$ cat config.mk
export PLATFORM = ihp-sg13g2
export DESIGN_NAME = bk_pipe_addacc
export DESIGN_NICKNAME = d
export VERILOG_FILES = /design/src/rtl/bk_pipe_addacc.sv
export SDC_FILE = /design/constraint.sdc
export NUM_CORES = 1
export LEC_CHECK = 0
export ABC_AREA = 0
export ABC_CLOCK_PERIOD_IN_PS = 1800
export CORE_ASPECT_RATIO = 1.5
export CORE_MARGIN = 25
export CORE_UTILIZATION = 40
export DETAILED_ROUTE_END_ITERATION = 16
export DONT_BUFFER_PORTS = 1
export PLACE_DENSITY = 0.58
export REMOVE_ABC_BUFFERS = 1
export SYNTH_ARGS = -nofsm -noshare
export SYNTH_HDL_FRONTEND = slang
export SYNTH_SLANG_ARGS = --single-unit
$ cat constraint.sdc
create_clock -name clk -period 1.8 [get_ports clk]
set_input_delay 0.36 -clock clk [delete_from_list [all_inputs] [get_ports clk]]
set_output_delay 0.36 -clock clk [all_outputs]
set_load 0.02 [all_outputs]
$ cat src/rtl/bk_pipe_addacc.sv
// Two-stage pipelined Brent-Kung adder/accumulator with valid/ready handshakes.
// Stage 1 forms the operands from the op mode and runs the prefix up-sweep.
// Stage 2 runs the down-sweep, forms sum/cout/ovf and updates the accumulator.
// ACC/LOAD beats hold off new input while in stage 1, so the next ACC sees the updated acc.

module bk_pipe_addacc #(
  parameter int WIDTH  = 32,
  parameter bit SAT_EN = 1'b0
) (
  input  logic             clk,
  input  logic             rst_n,
  input  logic             in_valid,
  output logic             in_ready,
  input  logic [1:0]       op,
  input  logic [WIDTH-1:0] a,
  input  logic [WIDTH-1:0] b,
  input  logic             cin,
  input  logic             acc_clr,
  output logic             out_valid,
  input  logic             out_ready,
  output logic [WIDTH-1:0] sum,
  output logic             cout,
  output logic             ovf,
  output logic [WIDTH-1:0] acc
);

  localparam int LOG = $clog2(WIDTH);

  typedef enum logic [1:0] {
    OP_ADD  = 2'b00,
    OP_SUB  = 2'b01,
    OP_ACC  = 2'b10,
    OP_LOAD = 2'b11
  } op_e;

  localparam logic [WIDTH-1:0] SAT_MAX = {1'b0, {(WIDTH-1){1'b1}}};
  localparam logic [WIDTH-1:0] SAT_MIN = {1'b1, {(WIDTH-1){1'b0}}};

  op_e op_in;
  assign op_in = op_e'(op);

  // Operand formation and up-sweep signals
  logic [WIDTH-1:0] x, y, p_in, gu_in, pu_in;
  logic             c0;
  logic [LOG-1:0]   uhi, ulo;

  // Stage 1 register
  logic             s1_valid;
  op_e              s1_op;
  logic             s1_c0;
  logic             s1_xmsb;
  logic [WIDTH-1:0] s1_p, s1_gu, s1_pu;

  // Down-sweep and result signals
  logic [WIDTH-1:0] gd, carry, raw_sum, fin_sum;
  logic             raw_cout, raw_ovf;
  logic [LOG-1:0]   dhi, dlo;

  // Handshake
  logic s1_serial, s2_load, in_fire;

  // Select X, Y and carry-in for the requested operation
  always_comb begin
    // NOTE: defaults before the case keep every path assigned, so no latch is inferred.
    x  = a;
    y  = b;
    c0 = cin;
    case (op_in)
      OP_SUB:  begin y = ~b; c0 = 1'b1; end
      OP_ACC:  begin x = acc; y = a; end
      OP_LOAD: begin y = '0; c0 = 1'b0; end
      default: ;
    endcase
  end

  // Bit propagate/generate (carry-in folded into bit 0) and Brent-Kung up-sweep
  always_comb begin
    p_in     = x ^ y;
    gu_in    = x & y;
    gu_in[0] = gu_in[0] | (p_in[0] & c0);
    pu_in    = p_in;
    uhi      = '0;
    ulo      = '0;
    for (int l = 0; l < LOG; l++) begin
      for (int i = 0; i < WIDTH; i++) begin
        if (((i + 1) % (2 << l)) == 0) begin
          uhi        = LOG'(i);
          ulo        = LOG'(i - (1 << l));
          gu_in[uhi] = gu_in[uhi] | (pu_in[uhi] & gu_in[ulo]);
          pu_in[uhi] = pu_in[uhi] & pu_in[ulo];
        end
      end
    end
  end

  // Down-sweep fills in the remaining prefix carries; then sum, flags and saturation
  always_comb begin
    gd  = s1_gu;
    dhi = '0;
    dlo = '0;
    for (int l = LOG - 2; l >= 0; l--) begin
      for (int i = 0; i < WIDTH; i++) begin
        if ((i >= (3 << l) - 1) && (((i + 1 - (1 << l)) % (2 << l)) == 0)) begin
          dhi     = LOG'(i);
          dlo     = LOG'(i - (1 << l));
          gd[dhi] = gd[dhi] | (s1_pu[dhi] & gd[dlo]);
        end
      end
    end
    carry    = {gd[WIDTH-2:0], s1_c0};
    raw_sum  = s1_p ^ carry;
    raw_cout = gd[WIDTH-1];
    raw_ovf  = carry[WIDTH-1] ^ raw_cout;
    fin_sum  = raw_sum;
    if (SAT_EN && (s1_op == OP_ACC) && raw_ovf) begin
      fin_sum = s1_xmsb ? SAT_MIN : SAT_MAX;
    end
  end

  // Pipeline flow control: S2 refills when free, S1 drains into S2, ACC/LOAD serialise
  always_comb begin
    s1_serial = s1_valid && ((s1_op == OP_ACC) || (s1_op == OP_LOAD));
    s2_load   = s1_valid && (!out_valid || out_ready);
    in_ready  = (!s1_valid || s2_load) && !s1_serial;
    in_fire   = in_valid && in_ready;
  end

  // Stage 1 register: captures operands and up-swept prefix groups
  always_ff @(posedge clk or negedge rst_n) begin
    // NOTE: sequential state uses non-blocking assignments so every register samples pre-edge values.
    if (!rst_n) begin
      s1_valid <= 1'b0;
      s1_op    <= OP_ADD;
      s1_c0    <= 1'b0;
      s1_xmsb  <= 1'b0;
      s1_p     <= '0;
      s1_gu    <= '0;
      s1_pu    <= '0;
    end else if (in_fire) begin
      s1_valid <= 1'b1;
      s1_op    <= op_in;
      s1_c0    <= c0;
      s1_xmsb  <= x[WIDTH-1];
      s1_p     <= p_in;
      s1_gu    <= gu_in;
      s1_pu    <= pu_in;
    end else if (s2_load) begin
      s1_valid <= 1'b0;
    end
  end

  // Stage 2 register: result held stable until the consumer takes it
  always_ff @(posedge clk or negedge rst_n) begin
    if (!rst_n) begin
      out_valid <= 1'b0;
      sum       <= '0;
      cout      <= 1'b0;
      ovf       <= 1'b0;
    end else if (s2_load) begin
      out_valid <= 1'b1;
      sum       <= fin_sum;
      cout      <= raw_cout;
      ovf       <= raw_ovf;
    end else if (out_ready) begin
      out_valid <= 1'b0;
    end
  end

  // Accumulator: clear wins over the update from an ACC/LOAD moving into stage 2
  always_ff @(posedge clk or negedge rst_n) begin
    if (!rst_n) begin
      acc <= '0;
    end else if (acc_clr) begin
      acc <= '0;
    end else if (s2_load && s1_serial) begin
      acc <= fin_sum;
    end
  end

endmodule

# Word level (Yosys, flattened, before mapping)
# Index checks and enable logic that the tools add are counted.
dict set report op_classes {
  n_eq_ne 5
  mux 9
  bitwise_logic 151
  n_reduce_logical 14
}
# op n
set ops {}
lappend ops {{$mux W32} 3}
lappend ops {{$pmux W32 S3} 1}
lappend ops {{$and A1 B1 Y1} 88}
lappend ops {{$xor A32 B32 Y32} 2}
lappend ops {{$or A1 B1 Y1} 58}
lappend ops {{$and A32 B32 Y32} 1}
lappend ops {{$not A32 Y32} 1}
lappend ops {{$eq A2 B2 Y1 const B} 4}
lappend ops {{$reduce_bool A2 Y1} 3}
lappend ops {{$logic_and A1 B1 Y1} 5}
lappend ops {{$mux W1} 4}
lappend ops {{$logic_not A1 Y1} 3}
lappend ops {{$logic_or A1 B1 Y1} 3}
lappend ops {{$eq A2 B1 Y1 const B} 1}
lappend ops {{$pmux W1 S2} 1}
lappend ops {{$xor A1 B1 Y1} 1}
dict set report totals {
  reg_bits 166
  out_inout_bits 68
}

# Depth between registers and ports, before layout
# Gate-level depths: netlist of the first run.
dict set report depth {
  word_depth 15
  depth_mapped 12
}

# Worst setup path before layout of the first run
# No wires, ideal clock.
dict set report synth_path {
  kind {input to register}
  start {input op[1]}
  end {register s1_gu[31]}
  setup_ns 0.127
  arrival_time_ns 1.393
  required_time_ns 1.673
  path_slack_ns 0.279
  cell_stages 12
  cell_sequence {buf_8 -> nor2b_2 -> buf_8 -> buf_16 -> nand2_1 -> o21ai_1 -> xor2_1 -> nand2_2 -> nor3_2 -> nor2b_2 -> nand2_1 -> o21ai_1}
}
dict set report synth_via {
  elab_chain_len 15
}
# item line
set synth_rtl {}
lappend synth_rtl {{from (decl)} 14} ;# input logic [1:0] op,
lappend synth_rtl {{$eq A2 B2 Y1 or $eq A2 B1 Y1 (tied branches)} 68} ;# case (op_in)
lappend synth_rtl {{$pmux W32 S3 or $mux W32 (tied branches)} 68}
lappend synth_rtl {{$xor A32 B32 Y32} 78} ;# p_in = x ^ y;
lappend synth_rtl {{$and A1 B1 Y1} 80} ;# gu_in[0] = gu_in[0] | (p_in[0] & c0);
lappend synth_rtl {{$or A1 B1 Y1} 80}
lappend synth_rtl {{$and A1 B1 Y1} 89} ;# gu_in[uhi] = gu_in[uhi] | (pu_in[uhi] & gu_in[ulo]);
lappend synth_rtl {{$or A1 B1 Y1} 89}
lappend synth_rtl {{$and A1 B1 Y1} 89}
lappend synth_rtl {{$or A1 B1 Y1} 89}
lappend synth_rtl {{$and A1 B1 Y1} 89}
lappend synth_rtl {{$or A1 B1 Y1} 89}
lappend synth_rtl {{$and A1 B1 Y1} 89}
lappend synth_rtl {{$or A1 B1 Y1} 89}
lappend synth_rtl {{$and A1 B1 Y1} 89}
lappend synth_rtl {{$or A1 B1 Y1 (*)} 89}
lappend synth_rtl {{to (signal assigned)} 145} ;# s1_gu <= gu_in;
lappend synth_rtl {{to (decl)} 52} ;# logic [WIDTH-1:0] s1_p, s1_gu, s1_pu;
# Every way passes the cells marked *; elsewhere a longest branch is shown, timed or not.
# A chain may end at the register's enable or synchronous reset.

# Worst setup path after layout of the first run
dict set report layout_path {
  start {register acc[8]}
  end {register s1_gu[31]}
}
dict set report layout_via {
  elab_chain_len 11
}
# item line
set layout_rtl {}
lappend layout_rtl {{from (decl)} 24} ;# output logic [WIDTH-1:0] acc
lappend layout_rtl {{from (signal assigned)} 176} ;# acc <= fin_sum;
lappend layout_rtl {{$mux W32 (*)} 68}
lappend layout_rtl {{$and A32 B32 Y32} 79} ;# gu_in = x & y;
lappend layout_rtl {{$and A1 B1 Y1} 89}
lappend layout_rtl {{$or A1 B1 Y1} 89}
lappend layout_rtl {{$and A1 B1 Y1} 89}
lappend layout_rtl {{$or A1 B1 Y1} 89}
lappend layout_rtl {{$and A1 B1 Y1} 89}
lappend layout_rtl {{$or A1 B1 Y1} 89}
lappend layout_rtl {{$or A1 B1 Y1 (*)} 89}
lappend layout_rtl {{$and A1 B1 Y1 (*)} 89}
lappend layout_rtl {{$or A1 B1 Y1 (*)} 89}
# Marked as above.

==> impl_metrics.csv, run 1 <==
group,metric,value,unit
setup_path,regToRegSetupSlack,0.35,ns
power,leakage,1247,nW
timing,setup_viol,0,
place,dp_hpwl,22050,um
synth,postSynthRegisterBits,145,
cells_and_area,finish.instance_area,0.01510,mm^2
floorplanning,num_tap_cells,0,
floorplanning,initial_core_util,40.63,%
setup_path,timing.critical_path.required,2.04,ns
synth,post_synth.cell_area_avg,18.77,um^2
cells_and_area,antenna_cells_inserted,0,
timing,fanout_violations,1,
timing,timing_max_transition_violations_final,0,
routing,routedWlPerCell,37.09,um
clock_network,cts_inserted_buffers,49,
global_route,first_global_vias,5572,
clock_network,postCtsSetupBuffers,0,
floorplanning,floorplan.die.width,200.4,um
floorplanning,io-pin-count,140,
setup_path,critPathArrivalTime,1.69,ns
routing,wl_metal4,755,um
synth,ys_types,33,
hold_path,hold_path.startpoint,"a[8]",
setup_path,reg2reg_depth,9,
hold_path,hold_path.class,"input port to flip-flop",
timing,min_period,1.449,ns
timing,max_slew.worst_pin.slew,0.3058,ns
cells_and_area,layout-drive-gt1-share,8.717,%
cells_and_area,design.final.nets,862,
run,max-cap-violations,0,
setup_path,critical_path_peak_fanout,4,
place,placedCellCount,739,
clock_network,path_clk_slew,0.03,ns
timing,final-hold-violation-count,0,
cells_and_area,number_of_filler_instances_in_the_final_layout,1928,
clock_network,cts_hold_buffers,0,
place,placed_area,0.01352,mm^2
setup_path,worst_r2r_startpoint,"acc[8]$_DFFE_PN0P_",
routing,finalWirelength,29790,um
global_route,pin_count_of_the_biggest_net_entering_global_routing,146,
timing,fin_skew,0.02306,ns
synth,netlist_instances,723,
place,buffer_ports.inserted,0,
routing,route.antenna.remaining_nets,0,
hold_path,holdPathStages,2,
status,failing_checks,"max-fanout violations",
floorplanning,die_height,275.6,um
routing,topRoutingLayerUsed,"Metal4",
cells_and_area,finished_core_util,45.22,%
power,irDropWorstVdd,6.075,mV
status,status,"finished, violations left",
global_route,grt_pass1_wl,43730,um
synth,synth_warnings,1,
timing,worst_relative_slew_slack,87.80,%
timing,rsz_0062_raised_after_global_routing,"no",
global_route,grt_antenna_before_repair,0,
clock_network,cts_max_path_buffers,3,
synth,syn-cell-area,0.01357,mm^2
setup_path,setup.worst_path.start,"acc[8]$_DFFE_PN0P_",
timing,max_freq,690.2,MHz
global_route,groute.usage.overall,7.290,%
routing,routed_via_density,6.634,
routing,metal3WireLength,12780,um
setup_path,path_class,"flip-flop to flip-flop",
routing,drtPass1Iterations,4,
setup_path,worst_r2r_endpoint,"s1_gu[31]$_DFFE_PN0P_",
setup_path,critPathCaptureType,"flip-flop",
timing,total_negative_setup_slack,0,ns
floorplanning,num_rows,59,
place,global_placer_s_final_weighted_congestion,0.5341,
routing,post_route_drc,0,
cells_and_area,instances_no_fill,803,
floorplanning,die_area,0.05522,mm^2
clock_network,cts_tree,"done",
floorplanning,design.core.area,0.03340,mm^2
clock_network,clock_sinks,145,
power,power_density,790.5,mW/mm^2
synth,synth_sequential_area_ratio,52.35,%
routing,dr_total_vias,5327,
timing,final_min_period_over_clock_period,80.50,%
clock_network,cts-resized-gates,0,
timing,post-route-worst-setup-slack,0.3511,ns
clock_network,cts-root-buf,"sg13g2_buf_8",
cells_and_area,area_delta_synth_final,11.31,%
routing,wl_metal2,16250,um
clock_network,ctsHtreeMaxLevel,5,
clock_network,clkLatencyLatePin,0.39,ns
place,pre_cts_ws,0.003727,ns
setup_path,timing.critical_path.from_type,"flip-flop",
hold_path,hold_path_end,"s1_gu[8]$_DFFE_PN0P_",
routing,detailedRoute.firstIterationViolations,292,
global_route,grt_remaining_overflow,0,
## report_power, final
part	switching (W)	internal [W]	total [W]
clock	0.00120	0.00266	0.00386
sequential	0.000750	0.00566	0.00641
combinational	0.000805	0.000871	0.00168
total	0.00275	0.00919	0.0119
## worst max-delay path: stages (launching register included)
cell and delay (ns):
sg13g2_dfrbpq_1 0.27, sg13g2_nand3b_1 0.12, sg13g2_o21ai_1 0.11, sg13g2_nand3_1 0.18, sg13g2_a21oi_2 0.11, sg13g2_a221oi_1 0.09, sg13g2_a21o_1 0.16, sg13g2_o21ai_1 0.11
sg13g2_a21oi_2 0.06, sg13g2_o21ai_1 0.09
## layout by cell type (no fill, tap or decap)
cell             synthesis  final
sg13g2_dfrbpq_1        145    145
sg13g2_mux2_1           75     75
sg13g2_inv_1            57     72
sg13g2_nand2_1          69     69
sg13g2_o21ai_1          62     62
sg13g2_a22oi_1          52     52
sg13g2_xnor2_1          52     52
sg13g2_buf_1            23     40
sg13g2_a21oi_1          38     38
sg13g2_buf_8             5     37
sg13g2_xor2_1           36     36
sg13g2_nor2_1           21     21
sg13g2_buf_16            4     16
sg13g2_nor2b_1          13     13
sg13g2_nand3b_1         11     11
sg13g2_a21o_1            9      9
sg13g2_nor3_1            9      9
sg13g2_nand2b_1          6      6
sg13g2_and2_1            6      6
sg13g2_buf_2             1      6
sg13g2_nand3_1           4      4
sg13g2_a221oi_1          4      4
sg13g2_or3_1             3      3
sg13g2_nor4_1            3      3
sg13g2_nor2b_2           2      2
sg13g2_nand2_2           2      2
sg13g2_nand4_1           2      2
sg13g2_a21oi_2           2      2
sg13g2_buf_4             3      2
sg13g2_inv_4             1      1
sg13g2_nor2_2            1      1
sg13g2_or2_1             1      1
sg13g2_nor3_2            1      1
## synth_stat cells, drive strengths merged
cell,instances,share of area [%]
xor2,36,3.9
nor3,10,0.72
nor4,3,0.24
a21oi,40,2.8
nor2b,15,1.1
or2,1,0.067
nand3,4,0.27
or3,3,0.28
nand4,2,0.16
a221oi,4,0.43
a21o,9,0.84
o21ai,62,4.1
and2,6,0.40
a22oi,52,4.2
buf,36,3.8
dfrbpq,145,52
nand3b,11,1.0
inv,58,2.4
nor2,22,1.2
mux2,75,10
nand2b,6,0.40
nand2,71,3.9
xnor2,52,5.6
## final cells by class
type | instances | area, um^2 | share of cell area (%)
clock buffer | 49 | 1504 | 9.958
clock inverter | 15 | 81.65 | 0.5405
inverter | 58 | 321.1 | 2.126
multi-input combinational | 484 | 5626 | 37.25
sequential | 145 | 7103 | 47.03
timing repair buffer | 52 | 468.1 | 3.099
## flip-flops by register name, summed over array words and instances, names as in the netlist
register	flops
s1_p	32
sum	32
s1_gu	32
s1_op	1
s1_c0	1
s1_valid	1
acc	32
out_valid	1
ovf	1
s1_pu	11
cout	1
## metal layers
metal / GRT usage, % / vias to the layer above
Metal5: 0 / -
Metal3: 11.03 / 82
Metal4: 0.2608 / 0
Metal1: - / 2740
Metal2: 18.59 / 2505
## cells by family after synthesis
group,after synthesis,share of synthesized area [%]
multiplexers,75,10.03
XOR/XNOR,88,9.414
buffers and inverters,94,6.192
AO/OA/AOI/OAI,167,12.33
AND/OR/NAND/NOR,154,9.682
flip-flops,145,52.35
## stage by stage
stage	hold WS, ns	total power, W
3_5_place_dp	0.2766	0.008154
6_report	0.08529	0.01194
2_1_floorplan	0.2617	0.007617
3_3_place_gp	0.2717	0.008108
4_1_cts	0.07551	0.01203
5_1_grt	0.01780	0.01245
## how the worst max path moves through the flow
| stage | to | slack (ns) | cells past startpoint |
|---|---|---|---|
| finish | s1_gu[31]$_DFFE_PN0P_ | 0.35 | 9 |
| global route | s1_gu[31]$_DFFE_PN0P_ | 0.15 | 9 |
| CTS | s1_gu[31]$_DFFE_PN0P_ | 0.30 | 9 |
| detailed placement | s1_gu[31]$_DFFE_PN0P_ | 0.004 | 11 |
| global placement | s1_gu[31]$_DFFE_PN0P_ | 0.02 | 11 |
| floorplan | s1_gu[31]$_DFFE_PN0P_ | -1.47 | 8 |
Power figures use the tool's default switching activity.
==> run 2: changes to the inputs <==
--- a/config.mk
+++ b/config.mk
@@ -6,7 +6,7 @@
 export NUM_CORES = 1
 export LEC_CHECK = 0
 export ABC_AREA = 0
-export ABC_CLOCK_PERIOD_IN_PS = 1800
+export ABC_CLOCK_PERIOD_IN_PS = 1400
 export CORE_ASPECT_RATIO = 1.5
 export CORE_MARGIN = 25
 export CORE_UTILIZATION = 40
==> constraint.sdc (replaced) <==
create_clock -name clk -period 1.4 [get_ports clk]
set_input_delay 0.28 -clock clk [delete_from_list [all_inputs] [get_ports clk]]
set_output_delay 0.28 -clock clk [all_outputs]
set_load 0.02 [all_outputs]
==> impl_metrics.csv, run 2 (synthesis results as in run 1) <==
group,metric,value,unit
status,status,"finished, violations left",
status,failing_checks,"max-fanout violations",
global_route,grt.metal2_usage,19.47,%
timing,post-route-worst-setup-slack,0.03741,ns
power,leakage,1180,nW
hold_path,hold_path.class,"input port to asynchronous set/reset pin",
setup_path,regToRegSetupSlack,0.04,ns
floorplanning,floorplan.die.width,200.4,um
cells_and_area,mostFrequentLayoutCells,"sg13g2_dfrbpq_1 (142), sg13g2_buf_1 (128), sg13g2_mux2_1 (75)",
timing,total_negative_setup_slack,0,ns
setup_path,crit_path_frequent_cell,"sg13g2_o21ai_1",
floorplanning,num_rows,59,
routing,routedWlPerCell,33.96,um
timing,holdWs,0.03521,ns
power,p_comb_share,16.3,%
power,clkPwrFrac,31.7,%
setup_path,timing.critical_path.required,1.65,ns
setup_path,worst_r2r_endpoint,"s1_gu[3]$_DFFE_PN0P_",
routing,routed_via_density,6.365,
place,pre_cts_ws,-0.2561,ns
power,seq_power_share,52.1,%
global_route,use_metal4,0.1976,%
clock_network,cts_tree,"done",
cells_and_area,antenna_cells_inserted,0,
power,p_switching,0.003624,W
floorplanning,die_height,275.6,um
timing,worst_relative_slew_slack,87.92,%
setup_path,worst_r2r_startpoint,"acc[0]$_DFFE_PN0P_",
global_route,busiest_layer,"Metal2",
floorplanning,design.core.area,0.03340,mm^2
setup_path,critical-path-top-delay-family,"compound AO/OA/AOI/OAI gates",
power,power.internal,0.01202,W
clock_network,path_clk_slew,0.03,ns
global_route,first_global_vias,6000,
clock_network,clock_sinks,145,
clock_network,cts-root-buf,"sg13g2_buf_8",
floorplanning,initial_core_util,40.63,%
floorplanning,io-pin-count,140,
setup_path,reg2reg_depth,12,
timing,final_min_period_over_clock_period,97.33,%
routing,detailedRoute.firstIterationViolations,362,
cells_and_area,area_delta_synth_final,20.10,%
global_route,grt_pass1_wl,45810,um
global_route,grt_antenna_before_repair,0,
cells_and_area,number_of_filler_instances_in_the_final_layout,1906,
timing,setup_viol,0,
clock_network,clkLatencyLatePin,0.39,ns
routing,route.antenna.remaining_nets,0,
global_route,groute.layer.metal3.usage,11.33,%
floorplanning,num_tap_cells,0,
cells_and_area,mostFrequentLayoutCell,"sg13g2_dfrbpq_1",
global_route,pin_count_of_the_biggest_net_entering_global_routing,146,
power,power_switching_share,23.17,%
global_route,groute.usage.overall,7.559,%
clock_network,cts_max_path_buffers,3,
timing,fanout_violations,1,
power,irDropWorstVdd,8.001,mV
floorplanning,die_area,0.05522,mm^2
clock_network,ctsHtreeMaxLevel,5,
setup_path,cp_max_delay_cell,"sg13g2_dfrbpq_2",
place,global_placer_s_final_weighted_congestion,0.5279,
routing,drtPass1Iterations,4,
timing,max_freq,733.9,MHz
routing,finalWirelength,31280,um
setup_path,critPathArrivalTime,1.62,ns
cells_and_area,finish.instance_area,0.01630,mm^2
setup_path,critical_path_peak_fanout,4,
timing,min_period,1.363,ns
setup_path,critical_path.max_stage_delay,0.20,ns
place,dp_hpwl,23190,um
clock_network,cts_inserted_buffers,49,
cells_and_area,finished_core_util,48.79,%
place,placed_area,0.01448,mm^2
global_route,grt_remaining_overflow,0,
timing,rsz_0062_raised_after_global_routing,"yes",
routing,dr_total_vias,5862,
timing,timing_max_transition_violations_final,0,
setup_path,critPathCaptureType,"flip-flop",
setup_path,buf_inv_on_cp,3,
routing,post_route_drc,0,
timing,final-hold-violation-count,0,
run,max-cap-violations,0,
setup_path,path_class,"flip-flop to flip-flop",
place,buffer_ports.inserted,0,
cells_and_area,layout-drive-gt1-share,12.16,%
timing,fin_skew,0.02219,ns
setup_path,path_cells,"a21oi_1 > or3_1 > o21ai_1 > buf_2 > a21oi_2 > o21ai_1 > buf_1 > buf_1 > nand2_1 > nand2_1 > o21ai_1 > o21ai_1",
power,power_density,959.8,mW/mm^2
setup_path,timing.critical_path.from_type,"flip-flop",
timing,max_slew.worst_pin.slew,0.3030,ns
cells_and_area,design.final.nets,980,
## run 2: changes by cell type in the layout (fill, tap and decap cells not counted), moves of 5 or more
| cell | change |
|---|---|
| sg13g2_buf_1 | +88 |
| sg13g2_buf_2 | +13 |
| sg13g2_a21oi_1 | -5 |
| sg13g2_a21oi_2 | +5 |
| sg13g2_buf_4 | +5 |
| sg13g2_buf_8 | +5 |
| sg13g2_dlygate4sd3_1 | +5 |
| sg13g2_nand2_1 | -5 |
| sg13g2_nand2_2 | +5 |
## run 2: layer usage
layer | vias to the layer above | wire (um)
Metal5 | - | 9
Metal4 | 2 | 844
Metal3 | 116 | 13010
Metal2 | 2761 | 17420
Metal1 | 2983 | -
## run 2: final cells by class
class,count,area [um^2],share of cell area (%)
Multi-Input combinational cell,484,5692,34.93
Timing Repair Buffer,170,1588,9.742
Clock inverter,15,81.65,0.5010
Inverter,58,323.0,1.982
Sequential cell,145,7109,43.62
Clock buffer,49,1504,9.230
## run 2: worst max-delay path by stage
stage / startpoint / to / slack, ns / cells after the start
global route: acc[17]$_DFFE_PN0P_ / s1_gu[31]$_DFFE_PN0P_ / -0.05 / 9
finish: acc[0]$_DFFE_PN0P_ / s1_gu[3]$_DFFE_PN0P_ / 0.04 / 12
floorplan: out_ready / s1_gu[31]$_DFFE_PN0P_ / -1.79 / 8
global placement: op[1] / s1_gu[31]$_DFFE_PN0P_ / -0.19 / 11
CTS: acc[0]$_DFFE_PN0P_ / s1_gu[15]$_DFFE_PN0P_ / -0.002 / 9
detailed placement: op[1] / s1_gu[15]$_DFFE_PN0P_ / -0.26 / 10
## run 2: what timing repair did
action	CTS	global route
resized for setup	3	16
endpoints found under the hold margin	4	1
cloned	0	0
hold buffers	4	1
setup buffers	2	7
endpoints found under the setup margin	7	26
pin swaps	4	16
## run 2: per-stage QoR
step                      cells  total power [W]
final                       921          0.01564
after global routing        921          0.01630
after CTS                   913          0.01571
after detailed placement    843          0.01072
after global placement      843          0.01065
after floorplan             687         0.009793
## run 2: power by group through the flow
stage	logic [W]	clock network (W)	registers [W]
after detailed placement	0.00249	0	0.00822
after floorplan	0.00176	0	0.00803
final	0.00254	0.00495	0.00814
after global placement	0.00246	0	0.00820
after global routing	0.00281	0.00521	0.00827
after CTS	0.00253	0.00499	0.00819
==> run 3: changes to the inputs <==
--- a/config.mk
+++ b/config.mk
@@ -12,6 +12,7 @@
 export CORE_UTILIZATION = 40
 export DETAILED_ROUTE_END_ITERATION = 16
 export DONT_BUFFER_PORTS = 1
+export MAX_ROUTING_LAYER = Metal4
 export PLACE_DENSITY = 0.58
 export REMOVE_ABC_BUFFERS = 1
 export SYNTH_ARGS = -nofsm -noshare
==> impl_metrics.csv, run 3 (synthesis results as in run 1) <==
group,metric,value,unit
clock_network,ctsHtreeMaxLevel,5,
cells_and_area,number_of_filler_instances_in_the_final_layout,1910,
setup_path,critical_path_peak_fanout,4,
timing,holdWs,0.03391,ns
hold_path,hold_path.class,"input port to asynchronous set/reset pin",
cells_and_area,multi_input_combinational_cell_area,0.005666,mm^2
setup_path,reg2reg_depth,11,
cells_and_area,antenna_cells_inserted,0,
timing,min_period,1.316,ns
setup_path,critPathCaptureType,"flip-flop",
global_route,pin_count_of_the_biggest_net_entering_global_routing,146,
cells_and_area,mostFrequentLayoutCell,"sg13g2_dfrbpq_1",
clock_network,clkLatencyLatePin,0.37,ns
global_route,grt_remaining_overflow,0,
routing,dr_total_vias,5793,
floorplanning,die_area,0.05522,mm^2
setup_path,regToRegSetupSlack,0.08,ns
global_route,grt_pass1_wl,45910,um
floorplanning,die_height,275.6,um
timing,max_freq,760.2,MHz
routing,wl_metal2,17320,um
cells_and_area,design.final.nets,976,
timing,final-hold-violation-count,0,
global_route,grt_antenna_before_repair,0,
routing,routed_via_density,6.317,
floorplanning,floorplan.die.width,200.4,um
power,seq_power_share,52.2,%
power,post-layout-total-power,0.01561,W
routing,drtPass1Iterations,4,
clock_network,path_clk_slew,0.03,ns
timing,worst_relative_slew_slack,88.16,%
clock_network,cts_tree,"done",
setup_path,critPathArrivalTime,1.56,ns
power,power_switching_share,23.07,%
power,power_density,961.0,mW/mm^2
clock_network,cts_inserted_buffers,49,
routing,routedWlPerCell,33.89,um
setup_path,timing.critical_path.required,1.64,ns
power,p_switching,0.003602,W
power,irDropWorstVdd,7.991,mV
place,placed_area,0.01448,mm^2
routing,wl_metal4,679,um
global_route,first_global_vias,6061,
timing,timing_max_transition_violations_final,0,
run,max-cap-violations,0,
floorplanning,io-pin-count,140,
floorplanning,design.core.area,0.03340,mm^2
timing,final_min_period_over_clock_period,93.96,%
timing,fanout_violations,1,
place,dp_hpwl,23190,um
clock_network,clock_sinks,145,
power,clkPwrFrac,31.7,%
floorplanning,initial_core_util,40.63,%
floorplanning,num_rows,59,
timing,setup_viol,0,
place,buffer_ports.inserted,0,
routing,finalWirelength,31080,um
timing,fin_skew,0.01033,ns
setup_path,worst_r2r_startpoint,"acc[0]$_DFFE_PN0P_",
timing,max_slew.worst_pin.slew,0.2970,ns
cells_and_area,finish.instance_area,0.01624,mm^2
global_route,groute.usage.overall,10.38,%
power,p_comb_share,16.2,%
cells_and_area,mostFrequentLayoutCells,"sg13g2_dfrbpq_1 (144), sg13g2_buf_1 (124), sg13g2_mux2_1 (75)",
setup_path,path_class,"flip-flop to flip-flop",
cells_and_area,layout-drive-gt1-share,11.56,%
routing,metal3WireLength,13070,um
floorplanning,num_tap_cells,0,
routing,detailedRoute.firstIterationViolations,343,
clock_network,cts-root-buf,"sg13g2_buf_8",
cells_and_area,seq_area,0.007105,mm^2
place,global_placer_s_final_weighted_congestion,0.6398,
power,leakage,1183,nW
status,status,"finished, violations left",
clock_network,cts_max_path_buffers,3,
routing,post_route_drc,0,
routing,route.antenna.remaining_nets,0,
setup_path,timing.critical_path.from_type,"flip-flop",
status,failing_checks,"max-fanout violations",
timing,rsz_0062_raised_after_global_routing,"yes",
setup_path,worst_r2r_endpoint,"s1_gu[3]$_DFFE_PN0P_",
cells_and_area,area_delta_synth_final,19.71,%
power,power.internal,0.01201,W
run 3: cell types whose count changed in the layout (fill, tap and decap cells not counted), moves of 2 or more:
| cell | delta |
|---|---|
| sg13g2_a21oi_1 | +2 |
| sg13g2_a21oi_2 | -2 |
| sg13g2_buf_1 | -4 |
| sg13g2_dfrbpq_1 | +2 |
| sg13g2_dfrbpq_2 | -2 |
run 3: final cells by class:
type | instances | area share [%]
multi-input cells | 484 | 34.88
flip-flops and latches | 145 | 43.74
clock inverters | 15 | 0.5026
clock buffers | 49 | 9.259
inverters | 58 | 1.988
repair buffers | 166 | 9.628
run 3: timing repair:
action	4_1_cts	5_1_grt
endpoints found under the hold margin	4	1
setup buffers	2	3
gates resized for setup	3	11
pin swaps	4	9
hold buffers	4	1
setup endpoints to repair	7	27
run 3: worst max path at each step:
stage	startpoint	end	slack, ns
detailed placement	op[1]	s1_gu[15]$_DFFE_PN0P_	-0.26
finish	acc[0]$_DFFE_PN0P_	s1_gu[3]$_DFFE_PN0P_	0.08
global placement	op[1]	s1_gu[31]$_DFFE_PN0P_	-0.19
global route	acc[0]$_DFFE_PN0P_	s1_gu[15]$_DFFE_PN0P_	-0.02
floorplan	out_ready	s1_gu[31]$_DFFE_PN0P_	-1.79
CTS	acc[0]$_DFFE_PN0P_	s1_gu[15]$_DFFE_PN0P_	-0.002
run 3: worst max-delay path, stage by stage (launching register included):
cell and delay [ns]:
sg13g2_dfrbpq_2 0.21, sg13g2_a21oi_2 0.06, sg13g2_or3_1 0.13, sg13g2_o21ai_1 0.09, sg13g2_buf_2 0.11, sg13g2_a21oi_2 0.06, sg13g2_o21ai_1 0.16, sg13g2_buf_1 0.12
sg13g2_nand2_1 0.06, sg13g2_nand2_1 0.05, sg13g2_o21ai_1 0.06, sg13g2_o21ai_1 0.08
run 3: stage by stage:
step	TNS, ns	util, %	std cells	setup WS (ns)
floorplan	-151.66	-	687	-1.788
global placement	-1.433	43.35	843	-0.1917
detailed placement	-2.508	43.35	843	-0.2561
CTS	-0.002133	48.37	913	-0.002133
global route	-0.03804	48.64	917	-0.02379
finish	0	48.64	917	0.08450
run 3: power groups by stage:
stage	clock network [W]	registers [W]	logic, W
finish	0.00494	0.00814	0.00252
global route	0.00519	0.00827	0.00280
CTS	0.00499	0.00819	0.00253
detailed placement	0	0.00822	0.00249
global placement	0	0.00820	0.00246
floorplan	0	0.00803	0.00176
run 3: routing by layer:
layer / track usage, % / part of all wire [%]
Metal3: 11.47 / 42
Metal2: 19.20 / 56
Metal5: - / 0
Metal4: 0.1976 / 2.2
